### config.mk
export PLATFORM = ihp-sg13g2
export DESIGN_NAME = qdec_reg_axi_slv
export DESIGN_NICKNAME = d
export VERILOG_FILES = /design/src/rtl/qdec_axi_pkg.sv /design/src/rtl/qdec_reg_rd_timer.sv /design/src/rtl/qdec_reg_axi_slv.sv
export SDC_FILE = /design/constraint.sdc
export NUM_CORES = 1
export LEC_CHECK = 0
export BUFFER_PORTS_ARGS = -buffer_cell sg13g2_buf_2
export CAP_MARGIN = 15
export CORE_UTILIZATION = 45
export CTS_CLUSTER_SIZE = 4
export DETAILED_ROUTE_END_ITERATION = 16
export PLACE_DENSITY_LB_ADDON = 0.15
export SKIP_LAST_GASP = 1
export SYNTH_ARGS = -nofsm -noshare
export SYNTH_HDL_FRONTEND = slang
export SYNTH_SLANG_ARGS = --single-unit
### constraint.sdc
create_clock -name clk -period 1.6 [get_ports clk]
set_clock_uncertainty 0.05 [all_clocks]
set_input_delay 0.08 -clock clk [delete_from_list [all_inputs] [get_ports clk]]
set_output_delay 0.08 -clock clk [all_outputs]
set_load 0.02 [all_outputs]
### src/rtl/qdec_axi_pkg.sv
// qdec_axi_pkg: bus widths, response codes, FSM states and request/response bundles for qdec register banks
package qdec_axi_pkg;
  localparam int R_AWID = 32;
  localparam int R_DWID = 32;
  localparam int R_IDW = 4;
  localparam logic [R_DWID-1:0] REG_BAD_DATA = 32'hDEAD_ADDE;
  typedef enum logic [1:0] {AXI_OKAY = 2'b00, AXI_EXOKAY = 2'b01, AXI_SLVERR = 2'b10, AXI_DECERR = 2'b11} t_AXI_RESP_e;
  typedef enum logic [2:0] {WR_IDLE, WR_HAVE_AW, WR_HAVE_W, WR_ISSUE, WR_RESP} t_reg_wfsm_e;
  typedef enum logic [1:0] {RD_IDLE, RD_ISSUE, RD_WAIT, RD_RESP} t_reg_rfsm_e;
  typedef struct packed {
    logic              clk_en;
    logic              awvalid;
    logic [R_AWID-1:0] awaddr;
    logic [R_IDW-1:0]  awid;
    logic              wvalid;
    logic [R_DWID-1:0] wdata;
    logic [R_DWID/8-1:0] wstrb;
    logic              bready;
    logic              arvalid;
    logic [R_AWID-1:0] araddr;
    logic [R_IDW-1:0]  arid;
    logic              rready;
  } t_reg_req_s;
  typedef struct packed {
    logic              awready;
    logic              wready;
    logic              bvalid;
    logic [R_IDW-1:0]  bid;
    t_AXI_RESP_e       bresp;
    logic              arready;
    logic              rvalid;
    logic [R_IDW-1:0]  rid;
    logic [R_DWID-1:0] rdata;
    t_AXI_RESP_e       rresp;
  } t_reg_resp_s;
  // 33-bit compare so a bank ending at the top of the address space does not wrap
  function automatic logic in_range(input logic [R_AWID-1:0] addr, input logic [R_AWID-1:0] base, input logic [R_AWID-1:0] span);
    return ({1'b0, addr} >= {1'b0, base}) && ({1'b0, addr} < ({1'b0, base} + {1'b0, span}));
  endfunction
endpackage

### src/rtl/qdec_reg_rd_timer.sv
// qdec_reg_rd_timer: read-wait counter with clear, enable and expire at RD_TIMEOUT
module qdec_reg_rd_timer #(
  parameter int RD_TIMEOUT = 16
) (
  input  logic clk,
  input  logic rst_n,
  input  logic clr,
  input  logic en,
  output logic expire
);
  localparam int CW = $clog2(RD_TIMEOUT + 1);
  logic [CW-1:0] cnt;
  always_ff @(posedge clk or negedge rst_n)
    if (!rst_n) cnt <= '0;
    else if (clr) cnt <= '0;
    else if (en && !expire) cnt <= cnt + 1'b1;
  assign expire = cnt == CW'(RD_TIMEOUT);
endmodule

### src/rtl/qdec_reg_axi_slv.sv
// qdec_reg_axi_slv: AXI register-bus slave turning AW/W/AR traffic into single-cycle register strobes
module qdec_reg_axi_slv
  import qdec_axi_pkg::*;
#(
  parameter logic [31:0] BASE_ADDR = 32'h0000_0000,
  parameter logic [31:0] ADDR_SPAN = 32'h0000_0100,
  parameter int RD_TIMEOUT = 16
) (
  input  logic                clk,
  input  logic                rst_n,
  input  t_reg_req_s          reg_req,
  output t_reg_resp_s         reg_resp,
  output logic                reg_wr_en,
  output logic [R_AWID-1:0]   reg_wr_addr,
  output logic [R_DWID-1:0]   reg_wr_data,
  output logic [R_DWID/8-1:0] reg_wr_strb,
  input  logic                reg_wr_err,
  output logic                reg_rd_en,
  output logic [R_AWID-1:0]   reg_rd_addr,
  input  logic [R_DWID-1:0]   reg_rd_data,
  input  logic                reg_rd_vld
);
  t_reg_wfsm_e ws, ws_nx;
  t_reg_rfsm_e rs, rs_nx;
  logic ce, rdy_ok, aw_rdy, w_rdy, ar_rdy, aw_hs, w_hs, ar_hs;
  logic wr_ok, rd_ok, rd_hold, rd_take, expire;
  logic [R_AWID-1:0] aw_addr, ar_addr;
  logic [R_IDW-1:0] aw_id, ar_id;
  logic [R_DWID-1:0] w_data, r_data;
  logic [R_DWID/8-1:0] w_strb;
  t_AXI_RESP_e b_resp, r_resp;
  assign ce = reg_req.clk_en;
  assign aw_rdy = rdy_ok && ce && (ws == WR_IDLE || ws == WR_HAVE_W);
  assign w_rdy = rdy_ok && ce && (ws == WR_IDLE || ws == WR_HAVE_AW);
  assign ar_rdy = rdy_ok && ce && rs == RD_IDLE;
  assign aw_hs = aw_rdy && reg_req.awvalid;
  assign w_hs = w_rdy && reg_req.wvalid;
  assign ar_hs = ar_rdy && reg_req.arvalid;
  assign wr_ok = in_range(aw_addr, BASE_ADDR, ADDR_SPAN);
  assign rd_ok = in_range(ar_addr, BASE_ADDR, ADDR_SPAN);
  // a write strobe in flight holds the read strobe back one cycle
  assign rd_hold = ws == WR_ISSUE;
  assign rd_take = reg_rd_vld && ((ce && rs == RD_WAIT) || reg_rd_en);
  qdec_reg_rd_timer #(.RD_TIMEOUT(RD_TIMEOUT)) u_timer (
    .clk(clk), .rst_n(rst_n), .clr(ce && rs != RD_WAIT), .en(ce), .expire(expire)
  );
  always_ff @(posedge clk or negedge rst_n)
    if (!rst_n) begin
      ws <= WR_IDLE;
      rs <= RD_IDLE;
      rdy_ok <= 1'b0;
    end else begin
      ws <= ws_nx;
      rs <= rs_nx;
      rdy_ok <= 1'b1;
    end
  always_comb begin
    ws_nx = ws;
    if (ce)
      case (ws)
        WR_IDLE:    ws_nx = (aw_hs && w_hs) ? WR_ISSUE : aw_hs ? WR_HAVE_AW : w_hs ? WR_HAVE_W : WR_IDLE;
        WR_HAVE_AW: ws_nx = w_hs ? WR_ISSUE : WR_HAVE_AW;
        WR_HAVE_W:  ws_nx = aw_hs ? WR_ISSUE : WR_HAVE_W;
        WR_ISSUE:   ws_nx = WR_RESP;
        WR_RESP:    ws_nx = reg_req.bready ? WR_IDLE : WR_RESP;
        default:    ws_nx = WR_IDLE;
      endcase
  end
  always_comb begin
    rs_nx = rs;
    if (ce)
      case (rs)
        RD_IDLE:  rs_nx = ar_hs ? RD_ISSUE : RD_IDLE;
        RD_ISSUE: rs_nx = rd_hold ? RD_ISSUE : (!rd_ok || rd_take) ? RD_RESP : RD_WAIT;
        RD_WAIT:  rs_nx = (rd_take || expire) ? RD_RESP : RD_WAIT;
        RD_RESP:  rs_nx = reg_req.rready ? RD_IDLE : RD_RESP;
        default:  rs_nx = RD_IDLE;
      endcase
  end
  always_ff @(posedge clk or negedge rst_n)
    if (!rst_n) begin
      aw_addr <= '0;
      aw_id <= '0;
      w_data <= '0;
      w_strb <= '0;
      ar_addr <= '0;
      ar_id <= '0;
      b_resp <= AXI_OKAY;
      r_resp <= AXI_OKAY;
      r_data <= '0;
    end else if (ce) begin
      if (aw_hs) begin
        aw_addr <= reg_req.awaddr;
        aw_id <= reg_req.awid;
      end
      if (w_hs) begin
        w_data <= reg_req.wdata;
        w_strb <= reg_req.wstrb;
      end
      if (ar_hs) begin
        ar_addr <= reg_req.araddr;
        ar_id <= reg_req.arid;
      end
      if (ws == WR_ISSUE) b_resp <= !wr_ok ? AXI_DECERR : reg_wr_err ? AXI_SLVERR : AXI_OKAY;
      if (rs != RD_RESP && rs_nx == RD_RESP) begin
        r_data <= rd_take ? reg_rd_data : REG_BAD_DATA;
        r_resp <= rd_take ? AXI_OKAY : rd_ok ? AXI_SLVERR : AXI_DECERR;
      end
    end
  always_comb begin
    reg_wr_en = ce && ws == WR_ISSUE && wr_ok;
    reg_wr_addr = reg_wr_en ? {aw_addr[R_AWID-1:2] - BASE_ADDR[R_AWID-1:2], 2'b00} : '0;
    reg_wr_data = reg_wr_en ? w_data : '0;
    reg_wr_strb = reg_wr_en ? w_strb : '0;
    reg_rd_en = ce && rs == RD_ISSUE && !rd_hold && rd_ok;
    reg_rd_addr = reg_rd_en ? {ar_addr[R_AWID-1:2] - BASE_ADDR[R_AWID-1:2], 2'b00} : '0;
    reg_resp.awready = aw_rdy;
    reg_resp.wready = w_rdy;
    reg_resp.bvalid = ws == WR_RESP;
    reg_resp.bid = aw_id;
    reg_resp.bresp = b_resp;
    reg_resp.arready = ar_rdy;
    reg_resp.rvalid = rs == RD_RESP;
    reg_resp.rid = ar_id;
    reg_resp.rdata = r_data;
    reg_resp.rresp = r_resp;
  end
endmodule
==> metrics.txt, run 1 <==
worst-skew pair later-pin latency about 360 ps; clk slew on worst S/H paths about 20 ps; Area Growth Syn to Fin 56.9%; post-route ant nets 0; Arrival @ worst endpoint 1550 ps; initial core utilization between 40 and 50%; Hold Violations, Final 0; mapped cell area ~12000 µm²; clock sinks 151; fin crit period 1680 ps; Seq cells post-synth 151; pins over their fanout limit 1; crit path launch type flip-flop; # rows 43; Core ar. 26800 µm²; layout cell share with drive strength beyond 1 about a third; drt pass-1 iters 4; # IOs approximately 300; CTS tree built; Fillers 1045; worst vdd ir 10.5 mV; maximum fanout along the worst path 6; Leak ~700 nW; first-pass GRT wire length around 45000 µm; largest net degree at the start of global routing 17; # diodes 0; DRC 0; final setup margin -78.0 ps; Port-buffer cells between 200 and 250; Die X between 200 and 250 µm; worst-case clock buffer depth 3; vias per cell about 5.3; Setup Viol. Count Final just over 40; Tcrit/Tclk final 105%; Final HPWL DP 21400 µm; Slew HR 87.2%; Die ar. between 40000 and 50000 µm²; RSZ-0062 raised after global routing true; max_cap viols 0; Worst Hold Class primary input to flip-flop; violated checks max-fanout violations, negative setup slack; DRT iter0 DRCs approximately 230; CP endpoint kind output port; post-layout util a little under three quarters; Fmax achieved about 600 MHz; global route overflow 0; Via Count approximately 5800; drt total wl 31600 µm; Netlist cell types 29; clk root buf buf_8; cts bufs inserted a little under 50; status complete, but fails checks; fin nets around 1200; Avg WL per Cell slightly below 30 µm; Syn Area/Cell 20.7 µm²; critical path class flip-flop to output port; yosys warns 1; Overall Power between 15 and 20 mW; pwr dens ~800 nW/µm²; initial antenna violation count 0; n_taps 0; htree depth 5; required time worst endpoint 1470 ps; die height 200 µm; vias in the first global route 6079; Worst Max-Slew Pin Slew 321 ps; Most used DFF post-synth dfrbpq_1; Global Route Usage Sum 9.88%; Cells after Synth 593; gpl congestion between 0.6 and 0.7; sequential share of the synthesized area 60.3%; final max-slew violation count 0
cell type report:
cell class / instances / area, µm² / area share (%)
Sequential cell: 151 / 7410 / 38.5
Timing Repair Buffer: 471 / 5780 / 30.0
Multi-Input combinational cell: 298 / 3850 / 20.0
Clock buffer: 49 / 1500 / 7.81
Tie cell: 53 / 385 / 2.00
Inverter: 52 / 283 / 1.47
Clock inverter: 9 / 49.0 / 0.254
cell usage after synthesis (5+ instances only):
| master | instances | share of area, % |
|---|---|---|
| a21o_1 | 14 | 1.4 |
| a21oi_1 | 10 | 0.74 |
| a22oi_1 | 23 | 2.0 |
| and2_1 | 56 | 4.1 |
| buf_1 | 62 | 3.7 |
| buf_2 | 13 | 0.96 |
| buf_4 | 10 | 1.2 |
| buf_8 | 5 | 0.96 |
| dfrbpq_1 | 151 | 60 |
| inv_1 | 52 | 2.3 |
| mux2_1 | 104 | 15 |
| nand2_1 | 19 | 1.1 |
| nor2_1 | 17 | 1.0 |
| nor3_1 | 7 | 0.52 |
| nor4_1 | 14 | 1.2 |
| o21ai_1 | 13 | 0.96 |
worst max-delay path, cell delays in order, from the launching register on:
cell and delay, ps:
dfrbpq_2 180, nor4_2 150, nand4_1 170, nor3_1 140, buf_4 160, buf_16 90
buf_2 80, and2_1 120, buf_8 90
cell families (layout without fill, tap and decap cells):
family                 Yosys count  in the layout  synth area share (%)
buffers and inverters          142            581                  9.08
other                            2             53                 0.118
AOI/OAI and AO/OA               61             61                  5.30
muxes                          104            104                  15.4
and+or+nand+nor                133            133                  9.86
DFF                            151            151                  60.3
registers in the layout (all words and copies together) (netlist names):
signal       count
ws               3
aw_id            4
w_strb           4
u_timer.cnt      5
r_data          32
b_resp           2
r_resp           2
ar_addr         30
ar_id            4
w_data          32
rs               2
aw_addr         30
rdy_ok           1
report_power, final:
part,internal (mW),total (mW),switching [mW]
combinational,1.61,2.93,1.31
clock,2.98,4.27,1.29
sequential,7.55,8.25,0.695
path summary, 6_finish.rpt:
check | cells past startpoint | to | slack (ps) | startpoint
setup / recovery | 8 | reg_wr_data[17] | -80 | aw_addr[12]
hold / removal | 4 | u_timer.cnt[3] | 30 | reg_req[113]
setup reg to reg | 9 | r_data[14] | 80 | ar_addr[8]
hold reg to reg | 2 | r_data[2] | 230 | r_data[2]
max in group asynchronous | 4 | rs[0] | 1040 | rst_n
min in group asynchronous | 2 | w_data[6] | 80 | rst_n
per-layer routing:
metal / GRT usage (%) / up-vias / routed length (µm)
Metal3: 14.8 / 91 / 13000
Metal5: 0 / - / 0
Metal1: - / 2981 / -
Metal4: 0.255 / 0 / 619
Metal2: 25.6 / 2705 / 18000
what timing repair did:
action                                  CTS  global route
hold endpoints to repair                140             0
resized for setup                        27            40
endpoints found under the setup margin   48            49
hold buffers                            141             0
cloned                                    0             0
setup buffers                             6             6
pin swaps                                18            12
cell usage in the layout (no fill, tap or decap), types with 3 or more instances in the layout:
cell type	Yosys	final
o21ai_1	13	13
dfrbpq_1	151	144
nor2_1	17	17
a21oi_1	10	10
nand2_1	19	19
tielo	1	52
buf_2	13	231
buf_8	5	65
a21o_1	14	14
nor4_1	14	6
and2_1	56	48
nor3_1	7	7
buf_16	0	19
a22oi_1	23	23
nor4_2	1	9
dlygate4sd3_1	0	141
and2_2	0	8
nor2b_1	4	4
buf_1	62	60
nand4_1	3	3
or2_1	3	3
dfrbpq_2	0	7
mux2_1	104	104
inv_1	52	61
buf_4	10	4
per-stage QoR:
step           instance area, µm²  cells  hold slack [ps]  setup WS, ps  TNS [ps]
2_1_floorplan               12600    644              127           365         0
3_3_place_gp                14700    874              199           181         0
3_5_place_dp                14700    874              208           158         0
4_1_cts                     18900   1079             3.34         -58.5     -1220
5_1_grt                     19300   1083             17.9          -186     -6200
6_report                    19300   1083             25.1         -78.0     -1270
Note: power is estimated with default switching activity, not from simulation.
==> run 2, diff against run 1 <==
- ABC_AREA: not set -> 1
==> metrics.txt, run 2 <==
status complete, but fails checks (unchanged); violated checks max-fanout violations, negative setup slack (unchanged); initial antenna violation count 0 (unchanged); DRC 0 (unchanged); fin nets 1345 (was 1226); crit path launch type flip-flop (unchanged); Seq cells post-synth 151 (unchanged); Die X 205 µm (was 200 µm); clk root buf buf_8 (unchanged); RSZ-0062 raised after global routing true (unchanged); Final HPWL DP 23400 µm (was 21400 µm); Netlist cell types 30 (was 29); top-area cell type share of the netlist area 56.9% (was 60.3%); Worst Hold Class primary input to async pin (was primary input to flip-flop); drt total wl 34700 µm (was 31600 µm); CTS tree built (unchanged); Global Route Usage Sum 10.5% (was 9.88%); Port-buffer cells 244 (unchanged); layout cell share with drive strength beyond 1 37.8% (was 31.8%); DRT iter0 DRCs 328 (was 233); Overall Power 16.8 mW (was 15.4 mW); Fillers 1106 (was 1045); pwr dens 831 nW/µm² (was 802 nW/µm²); CP endpoint kind output port (unchanged); clk slew on worst S/H paths 30 ps (was 20 ps); vias in the first global route 6931 (was 6079); clock sinks 151 (unchanged); final max-slew violation count 0 (unchanged); Area Growth Syn to Fin 55.8% (was 56.9%); fin crit period 1650 ps (was 1680 ps); gpl congestion 0.598 (was 0.608); sequential share of the synthesized area 56.9% (was 60.3%); # rows 44 (was 43); cts bufs inserted 49 (unchanged); # IOs 301 (unchanged); leading cell types in the layout, fill and taps excluded buf_2 (241), dfrbpq_1 (148), dlygate4sd3_1 (141) (was buf_2 (231), dfrbpq_1 (144), dlygate4sd3_1 (141)); worst vdd ir 11.8 mV (was 10.5 mV); final setup margin -46.3 ps (was -78.0 ps); initial core utilization 46.1% (was 45.9%); global route overflow 0 (unchanged); final cell count without fillers 1202 (was 1083); Arrival @ worst endpoint 1520 ps (was 1550 ps); Top Registers r_data: 32 flops, w_data: 32 flops (unchanged); largest cells by area after synthesis dfrbpq_1 (57%), mux2_1 (14%), nand2_2 (5.8%), buf_1 (4.1%), nor2b_1 (3.4%) (was dfrbpq_1 (60%), mux2_1 (15%), and2_1 (4.1%), buf_1 (3.7%), inv_1 (2.3%)); n_taps 0 (unchanged); Slew HR 89.3% (was 87.2%); dpl ws -87.3 ps (was 158 ps); post-synth top area cell dfrbpq_1 (unchanged); htree depth 5 (unchanged); mapped cell area 13000 µm² (was 12300 µm²); Hold Violations, Final 0 (unchanged); die height 205 µm (was 200 µm); commonest non-fill, non-tap cell in the layout buf_2 (unchanged); first-pass GRT wire length 50100 µm (was 44700 µm); post-route ant nets 0 (unchanged); worst-case clock buffer depth 3 (unchanged); placed insts 995 (was 874); Avg WL per Cell 28.8 µm (was 29.2 µm); Syn Area/Cell 19.3 µm² (was 20.7 µm²); post-layout util 71.9% (was 72.0%); count leader, synth dfrbpq_1 (unchanged); Tcrit/Tclk final 103% (was 105%); # diodes 0 (unchanged); Die ar. 42000 µm² (was 40100 µm²); pins over their fanout limit 1 (unchanged); maximum fanout along the worst path 8 (was 6); required time worst endpoint 1470 ps (about the same); vias per cell 5.33 (about the same); Core ar. 28200 µm² (was 26800 µm²); Worst Max-Slew Pin Slew 269 ps (was 321 ps); worst-skew pair later-pin latency 370 ps (was 360 ps); Cells after Synth 674 (was 593); Via Count 6404 (was 5777); Fin Hold WS 10.0 ps (was 25.1 ps); yosys warns 1 (unchanged); synth cell count leaders dfrbpq_1 (151), mux2_1 (98), buf_1 (73) (was dfrbpq_1 (151), mux2_1 (104), buf_1 (62)); Most used DFF post-synth dfrbpq_1 (unchanged); Setup Viol. Count Final 5 (was 41); critical path class flip-flop to output port (unchanged); Fmax achieved 607 MHz (was 596 MHz); largest net degree at the start of global routing 17 (unchanged); max_cap viols 0 (unchanged); drt pass-1 iters 4 (unchanged); Leak 726 nW (was 692 nW)
==> run 2: changes by cell type after synthesis, sizes merged, moves of 13 or more <==
cell and change:
nor2 +16, a22oi -18, a21o -13, nand2 +84, and2 -54, nand3 +28
nor2b +45, nand4 +22
==> run 2: logic make-up (layout without fill, tap and decap cells) <==
group,after synthesis,count (layout),share of synthesized area [%]
and+or+nand+nor,260,260,19.0
DFF,151,151,56.9
buffers and inverters,140,617,8.57
muxes,98,98,13.7
AOI/OAI and AO/OA,23,23,1.70
other,2,53,0.112
==> run 2: layer usage <==
metal | part of all wire [%] | up-vias | track usage [%] | routed length (µm)
Metal1 | - | 3282 | - | -
Metal2 | 54 | 2998 | 25.7 | 18800
Metal3 | 44 | 122 | 16.7 | 15100
Metal4 | 2.1 | 2 | 0.498 | 737
Metal5 | 0.020 | - | 0 | 7
==> run 2: power by group <==
group / switching (mW) / internal (mW)
sequential: 0.722 / 7.57
combinational: 1.91 / 2.35
clock: 1.31 / 2.98
==> run 2: final cells by class <==
type                            count  area [µm²]  area share, %
Multi-Input combinational cell    381        4640           22.9
Inverter                           51         301           1.49
Clock inverter                      9        49.0          0.242
Tie cell                           53         385           1.90
Timing Repair Buffer              508        5960           29.5
Sequential cell                   151        7400           36.6
Clock buffer                       49        1500           7.43
==> run 2: worst paths after layout <==
check                                  start              to  slack [ps]  depth (start not counted)
worst max-delay path             aw_addr[19]  reg_wr_strb[3]         -50                          8
worst min-delay path                   rst_n      aw_addr[4]          10                          2
worst max register to register    ar_addr[8]       r_data[3]         110                         15
worst min register to register     r_data[8]       r_data[8]         240                          2
max in group asynchronous              rst_n        ar_id[0]        1010                          4
min in group clk                reg_req[113]           rs[0]          30                          4
==> run 2: timing repair <==
item	4_1_cts	5_1_grt
gates resized for setup	30	62
setup buffers	7	3
cloned	0	0
hold endpoints to repair	140	0
pin swaps	3	9
endpoints found under the setup margin	82	88
hold buffers	141	0
==> run 2: per-stage QoR <==
stage	TNS [ps]	cell area [µm²]
5_1_grt	-4410	20300
3_5_place_dp	-2020	15700
4_1_cts	-255	19800
3_3_place_gp	-309	15700
2_1_floorplan	0	13400
6_report	-94.3	20300
==> run 2: critical path: stages, from the launching register on <==
cell and delay (ps):
dfrbpq_1 180, nor4_2 180, nand4_1 190, nor2_2 130, inv_4 60, buf_16 90, buf_8 90, nor2b_1 100
buf_2 130
==> run 3, diff against run 2 <==
- clock period: 1.6 -> 1.65 ns (I/O delays scaled with it)
==> metrics.txt, run 3 (synthesis results as in run 2) <==
reg2reg path depth 17 (was 15); leading cell types in the layout, fill and taps excluded buf_2 (238), dfrbpq_1 (148), dlygate4sd3_1 (144) (was buf_2 (241), dfrbpq_1 (148), dlygate4sd3_1 (141)); vias per cell 5.24 (was 5.33); Slew HR 88.4% (was 89.3%); Tcrit/Tclk final 100%; post-route ant nets 0 (unchanged); Die ar. 42000 µm² (unchanged); R2R Path Start ws[2] (was ar_addr[8]); Worst Max-Slew Pin Slew 290 ps (was 269 ps); CP delay by family, top simple AND/OR/NAND/NOR gates (unchanged); fin nets 1324 (was 1345); CP max stage delay 200 ps (was 190 ps); pwr dens 805 nW/µm² (was 831 nW/µm²); status complete, but fails checks (unchanged); commonest non-fill, non-tap cell in the layout buf_2 (unchanged); final setup margin -6.69 ps (was -46.3 ps); clk slew on worst S/H paths 30 ps (about the same); layout cell share with drive strength beyond 1 36.7% (was 37.8%); clk root buf buf_8 (unchanged); largest net degree at the start of global routing 17 (unchanged); CTS tree built (unchanged); max_cap viols 0 (unchanged); Slowest cell on crit path dfrbpq_2 (was nand4_1); Buf+Inv Stages, Crit Path 6 (was 4); first-pass GRT wire length 49000 µm (was 50100 µm); Global Route Usage Sum 10.3% (was 10.5%); Leak 732 nW (was 726 nW); maximum fanout along the worst path 8 (unchanged); cts bufs inserted 49 (unchanged); Die X 205 µm (unchanged); worst-case clock buffer depth 3 (unchanged); Port-buffer cells 244 (unchanged); initial antenna violation count 0 (unchanged); Fmax achieved about 600 MHz; # diodes 0 (unchanged); die height 205 µm (unchanged); critical path class flip-flop to output port (unchanged); worst hold path cell count 5; Area Growth Syn to Fin 53.7% (was 55.8%); htree depth 5 (unchanged); n_taps 0 (unchanged); Avg WL per Cell 28.4 µm (was 28.8 µm); # IOs 301 (unchanged); clock sinks 151 (unchanged); CP endpoint kind output port (unchanged); Reg-to-Reg End b_resp[1] (was r_data[3]); drt total wl 33600 µm (was 34700 µm); worst vdd ir 14.4 mV (was 11.8 mV); RSZ-0062 raised after global routing true (unchanged); Top Registers r_data: 32 flops, w_data: 32 flops (unchanged); Arrival @ worst endpoint 1520 ps (about the same); Final HPWL DP 23100 µm (was 23400 µm); final max-slew violation count 0 (unchanged); Worst R2R Setup Slack 90 ps (was 110 ps); global route overflow 0 (unchanged); initial core utilization 46.1% (unchanged); Overall Power 16.1 mW (was 16.8 mW); HP Start reg_rd_data[19]; worst-skew pair later-pin latency 370 ps (about the same); crit-path cells inv_4, nand3_1, nor2_2, buf_1, nand3_1, nor2_2, inv_4, buf_16, buf_8, nor2b_1, buf_2 (was nor4_2, nand4_1, nor2_2, inv_4, buf_16, buf_8, nor2b_1, buf_2); fin crit period ~1700 ps; crit path launch type flip-flop (unchanged); Hold Violations, Final 0 (unchanged); drt pass-1 iters 4 (unchanged); DRT iter0 DRCs 250 (was 328); Worst Hold Class primary input to flip-flop (was primary input to async pin); vias in the first global route 6792 (was 6931); pins over their fanout limit 1 (unchanged); dpl ws 85.0 ps (was -87.3 ps); Core ar. 28200 µm² (unchanged); Setup Viol. Count Final 1 (was 5); gpl congestion 0.603 (was 0.598); DRC 0 (unchanged); violated checks max-fanout violations, negative setup slack (unchanged); required time worst endpoint 1520 ps (was 1470 ps); Via Count 6189 (was 6404); Worst Hold End r_data[19]; # rows 44 (unchanged)
run 3: cell types whose count changed in the layout (fill, tap and decap cells not counted), sizes merged:
cell | before | now
dlygate4sd3 | 141 | 144
buf | 416 | 392
run 3: power by group:
part / switching (mW) / internal (mW)
clock: 1.27 / 2.89
sequential: 0.689 / 7.34
combinational: 1.77 / 2.13
run 3: cell type report:
class                      count  area, µm²
fill                        1159       8200
sequential                   151       7400
timing repair buffer         487       5750
multi-input combinational    381       4590
clock buffer                  49       1500
tie                           53        385
inverter                      51        301
clock inverter                 9       49.0
run 3: worst max-delay path by stage:
stage               depth (start not counted)   from              end
CTS                                        21  ws[2]        b_resp[1]
global route                               11  ws[2]  reg_wr_data[10]
global placement                           13  rs[0]       r_data[25]
floorplan                                  14  rs[1]       r_data[18]
finish                                     11  ws[2]  reg_wr_data[12]
detailed placement                         13  rs[0]       r_data[25]
run 3: worst reg2reg max path, stage delays in order, from the launching register on:
cell and delay (ps):
dfrbpq_2 200, inv_4 30, nand3_1 110, nor2_2 100, buf_1 90, buf_1 70, buf_1 60, buf_1 70
buf_1 60, buf_1 70, buf_1 70, buf_1 70, buf_1 70, buf_1 70, buf_1 60, buf_1 60
inv_1 40, a22oi_1 90
run 3: repair_timing:
action	CTS	global route
endpoints found under the hold margin	143	3
hold buffers	142	2
pin swaps	3	7
resized for setup	12	58
setup buffers	18	8
endpoints found under the setup margin	41	82
run 3: per-layer routing:
layer	vias up	GRT usage, %	part of all wire (%)	wire length (µm)
Metal1	3240	-	-	-
Metal2	2829	25.0	53	17800
Metal3	117	16.4	44	14900
Metal4	3	0.551	2.6	860
Metal5	-	0	0.036	12
run 3: stage by stage:
| step | setup TNS [ps] | utilization, % | instances | area (µm²) | hold slack [ps] |
|---|---|---|---|---|---|
| after floorplan | 0 | - | 725 | 13400 | 130 |
| after global placement | 0 | 54.8 | 960 | 15400 | 203 |
| after CTS | 0 | 69.2 | 1178 | 19500 | -182 |
| final | -6.69 | 70.9 | 1181 | 20000 | 20.1 |
| after detailed placement | 0 | 54.8 | 960 | 15400 | 212 |
| after global routing | -2970 | 70.9 | 1181 | 20000 | 44.4 |
